--- config.mk ---
export PLATFORM = asap7
export DESIGN_NAME = vga_sync_decoder
export DESIGN_NICKNAME = d
export VERILOG_FILES = /design/src/rtl/vga_sync_decoder.sv
export SDC_FILE = /design/constraint.sdc
export NUM_CORES = 1
export LEC_CHECK = 0
export BUFFER_PORTS_ARGS = -buffer_cell BUFx2_ASAP7_75t_R
export CAP_MARGIN = 20
export CELL_PAD_IN_SITES_DETAIL_PLACEMENT = 0
export CELL_PAD_IN_SITES_GLOBAL_PLACEMENT = 1
export CORE_ASPECT_RATIO = 0.75
export CORE_MARGIN = 1
export CORE_UTILIZATION = 44
export CORNER = WC
export CTS_CLUSTER_DIAMETER = 10
export DETAILED_ROUTE_END_ITERATION = 12
export PLACE_DENSITY = 0.86
export SYNTH_ARGS = -nofsm -noshare
export SYNTH_HDL_FRONTEND = slang
export SYNTH_SLANG_ARGS = --single-unit
--- constraint.sdc ---
# times in ps, capacitances in fF
create_clock -name i_clk -period 580 [get_ports i_clk]
set_clock_uncertainty 20 [all_clocks]
set_input_delay 58 -clock i_clk [delete_from_list [all_inputs] [get_ports i_clk]]
set_output_delay 58 -clock i_clk [all_outputs]
set_load 5 [all_outputs]
--- src/rtl/vga_sync_decoder.sv ---
// Receive-side VGA timing decoder: recovers pixel coordinates, measures line and
// frame periods, and tracks lock. Define VGA_DEC_SYNC_POS_EN for active-high syncs.
module vga_sync_decoder #(
  parameter int H_ACTIVE    = 640,
  parameter int V_ACTIVE    = 480,
  parameter int CW          = 11,
  parameter int LOCK_FRAMES = 2
) (
  input  logic          i_clk,
  input  logic          i_rst,
  input  logic          i_hsync,
  input  logic          i_vsync,
  input  logic          i_video,
  output logic [9:0]    o_x,
  output logic [9:0]    o_y,
  output logic          o_de,
  output logic          o_line_start,
  output logic          o_frame_start,
  output logic [CW-1:0] o_h_total,
  output logic [CW-1:0] o_v_total,
  output logic          o_locked,
  output logic          o_err
);

`ifdef VGA_DEC_SYNC_POS_EN
  localparam logic SYNC_ON = 1'b1;
`else
  localparam logic SYNC_ON = 1'b0;
`endif

  localparam logic [3:0] LOCK_N = 4'(LOCK_FRAMES);

  if (H_ACTIVE < 1 || H_ACTIVE > 1024 || V_ACTIVE < 1 || V_ACTIVE > 1024 ||
      LOCK_FRAMES < 1 || LOCK_FRAMES > 15 || CW < 2) begin : g_bad_params
    $error("vga_sync_decoder: parameter out of range");
  end

  typedef enum logic [1:0] {SEARCH, TRACK, LOCKED} state_t;

  state_t        state;
  logic          d_h;
  logic          d_v;
  logic          d_de;
  logic          h_valid;
  logic [CW-1:0] hcnt;
  logic [CW-1:0] vcnt;
  logic [CW-1:0] ref_h;
  logic [CW-1:0] ref_v;
  logic [3:0]    match;

  logic          h_edge;
  logic          v_edge;
  logic          hcnt_sat;
  logic          v_new_ref;
  logic [CW-1:0] h_meas;
  logic [CW-1:0] v_meas;
  logic [3:0]    match_new;

  // Measurements are taken combinationally so the edge cycle itself can judge them.
  always_comb begin
    h_edge    = (i_hsync == SYNC_ON) && (d_h != SYNC_ON);
    v_edge    = (i_vsync == SYNC_ON) && (d_v != SYNC_ON);
    hcnt_sat  = &hcnt;
    h_meas    = hcnt + CW'(1);
    v_meas    = vcnt;
    v_new_ref = (match == 4'd0) || (v_meas != ref_v);
    match_new = v_new_ref ? 4'd1 : match + 4'd1;
  end

  // NOTE: every register here uses <= so all updates see the same pre-edge values.
  always_ff @(posedge i_clk) begin
    if (i_rst) begin
      d_h           <= ~SYNC_ON;
      d_v           <= ~SYNC_ON;
      d_de          <= 1'b0;
      h_valid       <= 1'b0;
      hcnt          <= '0;
      vcnt          <= '0;
      ref_h         <= '0;
      ref_v         <= '0;
      match         <= 4'd0;
      state         <= SEARCH;
      o_x           <= 10'd0;
      o_y           <= 10'd0;
      o_de          <= 1'b0;
      o_line_start  <= 1'b0;
      o_frame_start <= 1'b0;
      o_h_total     <= '0;
      o_v_total     <= '0;
      o_locked      <= 1'b0;
      o_err         <= 1'b0;
    end else begin
      d_h           <= i_hsync;
      d_v           <= i_vsync;
      d_de          <= i_video;
      o_de          <= i_video;
      o_line_start  <= h_edge;
      o_frame_start <= v_edge;
      o_err         <= 1'b0;

      if (i_video) begin
        if (!d_de)              o_x <= 10'd0;
        else if (o_x != 10'h3FF) o_x <= o_x + 10'd1;
      end

      if (v_edge)              o_y <= 10'd0;
      else if (!i_video && d_de) o_y <= o_y + 10'd1;

      if (h_edge) begin
        hcnt    <= '0;
        h_valid <= 1'b1;
      end else if (!hcnt_sat) begin
        hcnt <= hcnt + CW'(1);
      end

      if (v_edge)      vcnt <= h_edge ? CW'(1) : '0;
      else if (h_edge) vcnt <= vcnt + CW'(1);

      case (state)
        SEARCH: begin
          if (v_edge) begin
            state <= TRACK;
            ref_h <= '0;
            match <= 4'd0;
          end
        end
        TRACK: begin
          if (h_edge && h_valid && ref_h != '0 && h_meas != ref_h) begin
            state <= SEARCH;
          end else begin
            if (h_edge && h_valid && ref_h == '0) ref_h <= h_meas;
            if (v_edge) begin
              ref_v <= v_meas;
              match <= match_new;
              if (match_new == LOCK_N) begin
                state     <= LOCKED;
                o_locked  <= 1'b1;
                o_h_total <= ref_h;
                o_v_total <= v_meas;
              end
            end
          end
        end
        LOCKED: begin
          if ((h_edge && h_meas != ref_h) || (v_edge && v_meas != ref_v) || hcnt_sat) begin
            state    <= SEARCH;
            o_locked <= 1'b0;
            o_err    <= 1'b1;
          end
        end
        default: state <= SEARCH;
      endcase
    end
  end

endmodule
* Word-level counts from Yosys, hierarchy flattened
Index checks and enable logic that the tools add are counted.
W data, S select, Z words.
** Storage, ports and cells
- Bits in registers :: 100
- Bits of input ports :: 5
- Output and inout bits :: 47
- Word-level logic and storage cells :: 99
** Operators by class
- Add/sub/neg operators :: 5
- Equality and inequality tests :: 15
- Multiplexer cells :: 26
- Bitwise operators :: 4
- Reduce and logical (&&, ||, !) cells :: 31
** Operators with widths (number)
- $mux W11 :: 5
- $add A11 B1 Y11 const B :: 2
- $ne A11 B11 Y1 :: 2
- $pmux W11 S2 :: 1
- $add A10 B1 Y10 const B :: 2
- $mux W10 :: 2
- $mux W4 :: 4
- $reduce_and A4 Y1 :: 4
- $ne A2 B2 Y1 const B :: 6
- $logic_not A11 Y1 :: 1
- $reduce_and A11 Y1 :: 1
- $reduce_bool A11 Y1 :: 1
- $mux W2 :: 5
- $ne A10 B10 Y1 const B :: 1
- $logic_and A1 B1 Y1 :: 9
- $pmux W4 S2 :: 1
- $mux W1 :: 6
- $ne A3 B3 Y1 const B :: 2
- $pmux W2 S3 :: 1
- $reduce_bool A2 Y1 :: 3
- $reduce_or A2 Y1 :: 3
- $reduce_and A5 Y1 :: 1
- $add A4 B1 Y4 const B :: 1
- $eq A4 B2 Y1 const B :: 1
- other kinds (11) :: 16

* Depth between registers and ports, before layout
Gate-level depths: netlist of the first run.
- Word-level depth :: 8
- Gate-level depth with buffers :: 12

* Worst setup path before layout of the first run
No wires, ideal clock.
- Path kind :: register to register
- Start point :: reg hcnt[1]
- End point :: reg o_v_total[2]
- Arrival :: 629.8 ps
- Data required time :: 532.4 ps
- Slack :: -97.4 ps
- Cell stages (with the launch flop) :: 12
- Path buffers :: 4
- Path through :: DFFHQNx1 -> OR5x1 -> BUFx6f -> OA211x2 -> OR3x1 -> OR5x1 -> OR4x1 -> BUFx6f -> AOI21x1 -> BUFx3 -> OA211x2 -> BUFx2
** On the way
- Word-level cells in the longest chain between the ends :: 5
** RTL lines
- from (decl) :: line 45 : logic [CW-1:0] hcnt;
- from (signal assigned) :: line 113 : hcnt <= hcnt + CW'(1);
- $add A11 B1 Y11 :: line 64 : h_meas = hcnt + CW'(1);
- $ne A11 B11 Y1 :: line 128 : if (h_edge && h_valid && ref_h != '0 && h_meas != ref_h) begin
- $logic_and A1 B1 Y1 :: line 128
- $not A1 Y1 (no line)
- $reduce_and A4 Y1 (no line)
- to (signal assigned) :: line 139 : o_v_total <= v_meas;
- to (decl) :: line 20 : output logic [CW-1:0] o_v_total,
Every way passes these cells.
A chain may end at the register's enable or synchronous reset.

* Worst setup path in the final report of the first run
- Start point :: reg hcnt[0]
- End point :: reg o_h_total[1]
** On the way
- Word-level cells in the longest chain between the ends :: 5
** RTL lines
- $add A11 B1 Y11 :: line 64
- $ne A11 B11 Y1 :: line 128
- $logic_and A1 B1 Y1 :: line 128
- $not A1 Y1 (no line)
- $reduce_and A4 Y1 (no line)
- to (signal assigned) :: line 138 : o_h_total <= ref_h;
- to (decl) :: line 19 : output logic [CW-1:0] o_h_total,
Every way passes these cells.

==> out/results.tsv, run 1 <==
metric	value	unit
status	complete, but fails checks	
failing checks	setup timing	
WS Path Type	flip-flop to flip-flop	
post-synthesis to final-layout area growth	8.10	%
setup_tns	-1305	ps
most frequent cells in the layout	DFFHQNx1 (100), BUFx2 (100), INVx1 (95)	
final worst path period need	622	ps
PD cells	3230	nW/µm²
Seq pwr share	57.2	%
Comb pwr share	11.3	%
drt drc	0	
M3 WL post-DR	680	µm
cells on worst reg2reg path	8	
Mapped Nets	635	
Root Buffer	BUFx4	
adder-cell share of the synthesized area	0	%
r2r endpoint	o_h_total[1]$_SDFFE_PP0P_	
Routed M2 length	665	µm
CTS Sinks	100	
Ys Warns	1	
Hold Path End	d_v$_SDFF_PP1_	
Die ar.	247	µm²
uppermost layer routed	M5	
Leak Pwr	1270	nW
final hold vios	0	
Routed WL per cell	1.94	µm
DP Cell Count	756	
Sw Share	27.7	%
depth of the CTS H-tree	3	
R2R setup slack	-42	ps
Port Buf Inserts	51	
max-cap violations	0	
xor and xnor area share after synthesis	5.24	%
area of the mapped netlist	82.7	µm²
CTS tree	built	
VDD IR max	1.64	mV
vias in the first global route	5080	
Max Freq	1610	MHz
fraction of layout cells with a size suffix above 1	41.3	%
HP Start	i_vsync	
largest net degree at the start of global routing	40	
overall global routing resource usage	7.43	%
hold crit path type	primary input to flip-flop	
drt total wl	1520	µm
Ant. Diodes	0	
Detail Placement HPWL	1120	µm
post-synthesis compound-gate area fraction	23.6	%
Via Count	5499	
CTS Buf Count	9	
post-route insts no fill	783	
final setup fails	41	
# rows	43	
overall die width	17.8	µm
Ports	52	
critical path capture point type	flip-flop	
sequential share of the synthesized area	35.3	%
Routed Antenna Nets	0	
Setup crit start kind	flip-flop	
P_int	0.208	mW
fin crit share	107	%
Die Y	13.9	µm
Post-synth ARST share	0	%
reg-to-reg startpoint	hcnt[0]$_SDFFE_PP0N_	
Max clock buf depth	2	
final instance area	89.3	µm²
Reg clk slew, reported paths	48	ps
Netlist cell types	32	
RSZ-0062 raised after global routing	true	
FF+latch count, synth	100	
largest family of logic cells by synthesized area	compound AO/OA/AOI/OAI gates	
placed cell area	85.9	µm²
WL M4	132	µm
Total Power	0.289	mW
routability cong.	0.563	
Mapped Avg Cell Area	0.131	µm²
Remaining Overflow, GRT	0	
clock share of power	31.5	%
net switching power	0.0801	mW
Iteration-0 DRC Markers	106	
Starting Density	45.1	%
synthesized instance count	630	
WP data arrival	700	ps
Slew Limit Fails	0	
max_slew headroom	31.8	%
clock latency on the worst-skew pair	101	ps
Via density	7.02	
Main synth FF type	DFFHQNx1	
Core Area	183	µm²
first-pass iteration count of the detailed router	3	
worst hold stages	3	
first-pass GRT wire length	2410	µm
critical path fanouts, max	14	
Simple-Gate Fraction of Synth Area	21.6	%
nets	697	
Least-Margin Pin Slew	218	ps
final worst slack	-41.7	ps
Req. time, crit path	658	ps
==> per-layer routing <==
layer | up-vias | track usage (%)
M3 | 294 | 13.4
M4 | 48 | 2.13
M7 | - | 0
M2 | 2931 | 18.7
M1 | 2226 | -
M5 | 0 | 2.21
M6 | 0 | 0
==> logic make-up (layout without fill, tap and decap cells) <==
| kind of cell | after synthesis | count (layout) |
|---|---|---|
| compound gates | 145 | 145 |
| flops | 100 | 100 |
| buf+inv | 164 | 231 |
| xor+xnor | 27 | 27 |
| simple gates | 194 | 194 |
==> registers in the layout, indices dropped and copies added (netlist names), 2 cells and up <==
| name | cells |
|---|---|
| o_v_total | 11 |
| v_meas | 11 |
| o_x | 10 |
| ref_h | 11 |
| o_h_total | 11 |
| o_y | 10 |
| hcnt | 11 |
| match | 4 |
| ref_v | 11 |
| state | 2 |
==> worst max-delay path by stage <==
stage | slack [ps] | to | start
floorplan | -85 | o_v_total[2]$_SDFFE_PP0P_ | hcnt[0]$_SDFFE_PP0N_
finish | -42 | o_h_total[1]$_SDFFE_PP0P_ | hcnt[0]$_SDFFE_PP0N_
detailed placement | -57 | o_h_total[10]$_SDFFE_PP0P_ | hcnt[3]$_SDFFE_PP0N_
global placement | -47 | o_h_total[10]$_SDFFE_PP0P_ | hcnt[0]$_SDFFE_PP0N_
CTS | -40 | state[0]$_SDFFE_PP0P_ | hcnt[0]$_SDFFE_PP0N_
global route | -54 | o_locked$_SDFFE_PP0P_ | hcnt[0]$_SDFFE_PP0N_
==> Yosys cell counts, drive strengths merged (19+ instances only) <==
master    n  area, µm²
AO211    23       5.37
OA211    39       4.55
AND3     35       3.06
INV      96       4.20
BUF      68       7.55
DFFHQN  100       29.2
NOR2     20       1.75
OR3      49       4.29
NAND2    31       2.71
OA21     27       2.76
AO21     19       1.66
==> worst max-delay path, cell delays in order, from the launching register on <==
cell      delay (ps)
DFFHQNx1          95
OR5x1             98
OA211x2           60
OR3x1             48
OR5x1             71
OR4x2             85
BUFx6f            47
AO211x2           38
OA211x2           53
==> power by group through the flow <==
stage | Sequential [mW] | Combinational (mW) | Clock [mW]
2_1_floorplan | 0.172 | 0.0303 | 0
3_3_place_gp | 0.172 | 0.0312 | 0
3_5_place_dp | 0.172 | 0.0314 | 0
4_1_cts | 0.165 | 0.0323 | 0.0923
5_1_grt | 0.166 | 0.0342 | 0.0973
6_report | 0.165 | 0.0327 | 0.0909
==> metrics by stage <==
step                      utilization, %  worst slack (ps)  hold slack [ps]
after floorplan                        -             -84.8             48.8
after global placement              46.9             -46.5             56.5
after detailed placement            46.9             -56.8             59.4
after CTS                           48.7             -39.9            0.188
after global routing                48.8             -54.1           0.0242
final                               48.8             -41.7             2.89
==> area by class of cell <==
| cell class | instances | area [µm²] |
|---|---|---|
| Clock buffer | 10 | 1.04 |
| Tap cell | 86 | 2.51 |
| Sequential cell | 100 | 29.2 |
| Multi-Input combinational cell | 366 | 42.1 |
| Inverter | 96 | 4.21 |
| Clock inverter | 6 | 1.02 |
| Fill cell | 910 | 93.7 |
| Timing Repair Buffer | 119 | 9.33 |
==> what timing repair did <==
action | CTS | global route
cloned | 1 | 0
resized for setup | 13 | 2
setup buffers | 3 | 0
setup endpoints to repair | 40 | 41
pin swaps | 7 | 6
endpoints found under the hold margin | 14 | 2
hold buffers | 5 | 2
Power figures use the tool's default switching activity.
==> run 2, diff against run 1 <==
CORE_ASPECT_RATIO = 1.5   (was 0.75)
==> run 2 against run 1 <==
  * The flow still finishes with violations (setup timing)
  * Largest cell class unchanged
  * Register-to-register slack worse by 8 ps
  * Via count is 0.51% lower
  * Critical endpoint is now state[0]$_SDFFE_PP0P_
  * Critical path depth increased by 2
  * Count of clock-buffer cells in the layout up 4
==> out/results.tsv, run 2 (synthesis results as in run 1) <==
metric	value	unit
Ant. Diodes	0	
Via Count	5471	
clock latency on the worst-skew pair	98	ps
critical path fanouts, max	6	
RSZ-0062 raised after global routing	true	
drt total wl	1540	µm
Slew Limit Fails	0	
# rows	61	
Least-Margin Pin Slew	226	ps
failing checks	setup timing	
Max clock buf depth	2	
Routed Antenna Nets	0	
storage element area	29.2	µm²
final worst path period need	629	ps
Max Freq	1590	MHz
Via density	6.70	
Port Buf Inserts	51	
VDD IR max	1.88	mV
final hold vios	0	
R2R setup slack	-49	ps
most frequent cells in the layout	BUFx2 (101), DFFHQNx1 (100), INVx1 (95)	
cells on worst reg2reg path	10	
area of the multi-input gates	41.8	µm²
largest net degree at the start of global routing	41	
WL M4	75	µm
depth of the CTS H-tree	3	
first-pass GRT wire length	2440	µm
Reg clk slew, reported paths	44	ps
Total Power	0.325	mW
Routed M2 length	533	µm
Die Y	18.8	µm
worst hold stages	3	
overall global routing resource usage	7.56	%
pre-CTS setup slack	-47.2	ps
Fillers	948	
overall die width	13.2	µm
Core Area	183	µm²
Ports	52	
final setup fails	41	
post-synthesis to final-layout area growth	9.81	%
WS Path Type	flip-flop to flip-flop	
Routed WL per cell	1.89	µm
Starting Density	45.1	%
HP Start	i_vsync	
Iteration-0 DRC Markers	68	
first-pass iteration count of the detailed router	3	
CTS Buf Count	9	
CTS Sinks	100	
most common cell after layout, fill and taps aside	BUFx2	
critical path capture point type	flip-flop	
max-cap violations	0	
Setup crit start kind	flip-flop	
Hold Path End	d_v$_SDFF_PP1_	
status	complete, but fails checks	
Detail Placement HPWL	1170	µm
r2r endpoint	state[0]$_SDFFE_PP0P_	
reg-to-reg startpoint	hcnt[0]$_SDFFE_PP0N_	
routability cong.	0.565	
drt drc	0	
CTS tree	built	
M3 WL post-DR	877	µm
final worst slack	-49.2	ps
Leak Pwr	1290	nW
fraction of layout cells with a size suffix above 1	40.7	%
nets	696	
setup_tns	-1648	ps
Die ar.	248	µm²
Root Buffer	BUFx4	
Req. time, crit path	633	ps
PD cells	3580	nW/µm²
max_slew headroom	29.3	%
Remaining Overflow, GRT	0	
fin crit share	108	%
hold crit path type	primary input to flip-flop	
WP data arrival	682	ps
vias in the first global route	5389	
run 2: worst max path at each step:
stage,cells past startpoint,endpoint,start,slack [ps]
5_1_grt,10,state[0]$_SDFFE_PP0P_,hcnt[0]$_SDFFE_PP0N_,-62
2_1_floorplan,12,o_v_total[2]$_SDFFE_PP0P_,hcnt[0]$_SDFFE_PP0N_,-85
3_5_place_dp,9,o_h_total[8]$_SDFFE_PP0P_,hcnt[4]$_SDFFE_PP0N_,-47
4_1_cts,10,o_h_total[10]$_SDFFE_PP0P_,hcnt[0]$_SDFFE_PP0N_,-47
6_report,10,state[0]$_SDFFE_PP0P_,hcnt[0]$_SDFFE_PP0N_,-49
3_3_place_gp,9,o_h_total[9]$_SDFFE_PP0P_,hcnt[3]$_SDFFE_PP0N_,-36
run 2: power breakdown:
group          total [mW]  switching [mW]  internal, mW
clock network       0.127          0.0552        0.0716
logic              0.0328          0.0179        0.0139
registers           0.165         0.00208         0.163
run 2: metrics by stage:
| stage | cell area [µm²] | hold slack (ps) | util, % | instances |
|---|---|---|---|---|
| 5_1_grt | 90.8 | 0.137 | 49.5 | 817 |
| 3_3_place_gp | 86.9 | 56.9 | 47.4 | 791 |
| 3_5_place_dp | 86.9 | 58.3 | 47.4 | 791 |
| 2_1_floorplan | 82.7 | 48.8 | - | 630 |
| 4_1_cts | 90.7 | 2.20 | 49.5 | 816 |
| 6_report | 90.8 | 4.84 | 49.5 | 817 |
run 2: cell type report:
type,count,share of cell area [%]
clock buffer,14,2.81
clock inverter,1,0.353
inverter,96,4.64
multi-input combinational,366,46.0
sequential,100,32.1
tap,122,3.92
timing repair buffer,118,10.1
run 2: layer usage:
metal	vias to the layer above	GRT usage [%]	share of wire [%]
M1	2224	-	-
M7	-	0	0
M6	0	0	0
M2	2988	13.7	35
M3	201	18.5	57
M4	58	1.65	4.9
M5	0	2.45	3.5
run 2: what timing repair did:
item / CTS / global route
setup buffers: 4 / 1
setup endpoints to repair: 41 / 41
gates resized for setup: 10 / 0
hold buffers: 4 / 0
endpoints found under the hold margin: 11 / 0
gates cloned: 2 / 0
pin swaps: 10 / 1
run 2: critical path: stages (launching register included):
cell,delay [ps]
DFFHQNx1,94
BUFx3,36
OR4x1,68
BUFx3,36
XOR2x2,53
XNOR2x2,58
AO211x2,38
OR4x2,84
BUFx3,43
AO221x1,50
AOI211x1,25
==> run 3, diff against run 2 <==
PLACE_DENSITY = 0.83   (was 0.86)
==> run 3 against run 2 <==
  * The flow still finishes with violations (setup timing)
  * Design area is 1.1% lower
  * Sequential share of layout area up 0.37 points
  * Register-to-register slack got worse by 7 ps
  * Sequential power is essentially flat
  * Combinational power is 2% lower
  * Die area unchanged
  * Largest cell class unchanged
  * Highest routed layer unchanged
==> out/results.tsv, run 3 (synthesis results as in run 1) <==
metric	value	unit
Via density	6.73	
first-pass iteration count of the detailed router	4	
Sw Share	28.4	%
Via Count	5482	
fraction of layout cells with a size suffix above 1	40.5	%
clock share of power	31.9	%
setup_tns	-1923	ps
final worst slack	-56.3	ps
storage element area	29.2	µm²
Routed Antenna Nets	0	
drt drc	0	
Remaining Overflow, GRT	0	
drt total wl	1520	µm
critical path capture point type	flip-flop	
RSZ-0062 raised after global routing	true	
CTS tree	built	
CTS Buf Count	9	
overall die width	13.2	µm
Routed WL per cell	1.87	µm
Slew Limit Fails	0	
Core Area	183	µm²
depth of the CTS H-tree	3	
Die ar.	248	µm²
Fillers	927	
hold crit path type	primary input to flip-flop	
failing checks	setup timing	
CP max-delay cell	DFFHQNx1	
Max Freq	1570	MHz
CTS Sinks	100	
Reg clk slew, reported paths	49	ps
DP Cell Count	789	
Starting Density	45.1	%
Port Buf Inserts	51	
VDD IR max	1.57	mV
fin crit share	110	%
largest net degree at the start of global routing	39	
placed cell area	86.6	µm²
post-synthesis to final-layout area growth	8.57	%
final hold vios	0	
most common cell after layout, fill and taps aside	DFFHQNx1	
post-route insts no fill	814	
Iteration-0 DRC Markers	88	
WP data arrival	711	ps
final worst path period need	636	ps
final setup fails	41	
net switching power	0.0824	mW
max-cap violations	0	
Ports	52	
Top Family by Delay on Critical Path	simple AND/OR/NAND/NOR gates	
Req. time, crit path	655	ps
final instance area	89.7	µm²
Leak Pwr	1250	nW
Comb pwr share	11.1	%
Seq pwr share	57.0	%
max_slew headroom	31.4	%
# rows	61	
vias in the first global route	5328	
nets	692	
overall global routing resource usage	7.58	%
first-pass GRT wire length	2450	µm
Die Y	18.8	µm
Root Buffer	BUFx4	
crit path cell chain	BUFx3 > OR4x1 > OA211x2 > OR3x1 > OR5x1 > OR4x1 > BUFx6f > AO211x2 > OA211x2	
critical path fanouts, max	22	
WS Path Type	flip-flop to flip-flop	
P_int	0.207	mW
PD cells	3230	nW/µm²
routability cong.	0.541	
area of the multi-input gates	41.9	µm²
Max clock buf depth	2	
status	complete, but fails checks	
Ant. Diodes	0	
Detail Placement HPWL	1170	µm
max incr delay on CP	96	ps
Least-Margin Pin Slew	220	ps
Setup crit start kind	flip-flop	
most frequent cells in the layout	DFFHQNx1 (100), BUFx2 (99), INVx1 (95)	
clock latency on the worst-skew pair	100	ps
Crit path buffers/inverters	2	
## run 3: routing by layer
metal	GRT usage, %	vias up	wire (µm)
M1	-	2219	-
M5	1.97	0	41
M4	1.54	47	77
M7	0	-	0
M2	14.4	3019	526
M3	18.5	197	875
M6	0	0	0
## run 3: final timing paths
| kind | slack [ps] | cells after the start | startpoint | endpoint |
|---|---|---|---|---|
| hold / removal | 5 | 3 | i_hsync | d_h$_SDFF_PP1_ |
| setup / recovery | -56 | 9 | hcnt[1]$_SDFFE_PP0N_ | o_h_total[3]$_SDFFE_PP0P_ |
| hold reg to reg | 61 | 1 | h_valid$_SDFFE_PP0P_ | h_valid$_SDFFE_PP0P_ |
| setup reg to reg | -56 | 9 | hcnt[1]$_SDFFE_PP0N_ | o_h_total[3]$_SDFFE_PP0P_ |
## run 3: final cells by class
class	count	share of cell area (%)
Sequential cell	100	32.5
Clock buffer	9	1.02
Inverter	96	4.70
Timing Repair Buffer	113	9.60
Clock inverter	7	1.58
Multi-Input combinational cell	367	46.6
Tap cell	122	3.96
## run 3: worst reg2reg max path, stage by stage, from the launching register on
cell and delay (ps):
DFFHQNx1 96, BUFx3 38, OR4x1 71, OA211x2 57, OR3x1 46, OR5x1 78
OR4x1 75, BUFx6f 52, AO211x2 48, OA211x2 52
## run 3: stage by stage
step | power (mW) | hold slack [ps] | setup slack, ps | utilization, %
floorplan | 0.203 | 48.8 | -84.8 | -
global placement | 0.203 | 57.1 | -39.7 | 47.3
detailed placement | 0.204 | 61.6 | -48.2 | 47.3
CTS | 0.291 | 1.17 | -52.0 | 48.9
global route | 0.298 | 1.01 | -66.6 | 49.0
finish | 0.290 | 4.93 | -56.3 | 49.0
## run 3: repair_timing
item / 4_1_cts / 5_1_grt
endpoints found under the setup margin: 41 / 41
gates resized for setup: 5 / 1
hold buffers: 4 / 1
hold endpoints to repair: 6 / 1
pin swaps: 5 / 0
setup buffers: 3 / 0
gates cloned: 1 / 0
## run 3: power groups by stage
stage,logic [mW],registers (mW),clock network [mW]
2_1_floorplan,0.0303,0.172,0
3_3_place_gp,0.0311,0.172,0
3_5_place_dp,0.0315,0.172,0
4_1_cts,0.0323,0.165,0.0933
5_1_grt,0.0339,0.166,0.0982
6_report,0.0323,0.165,0.0926
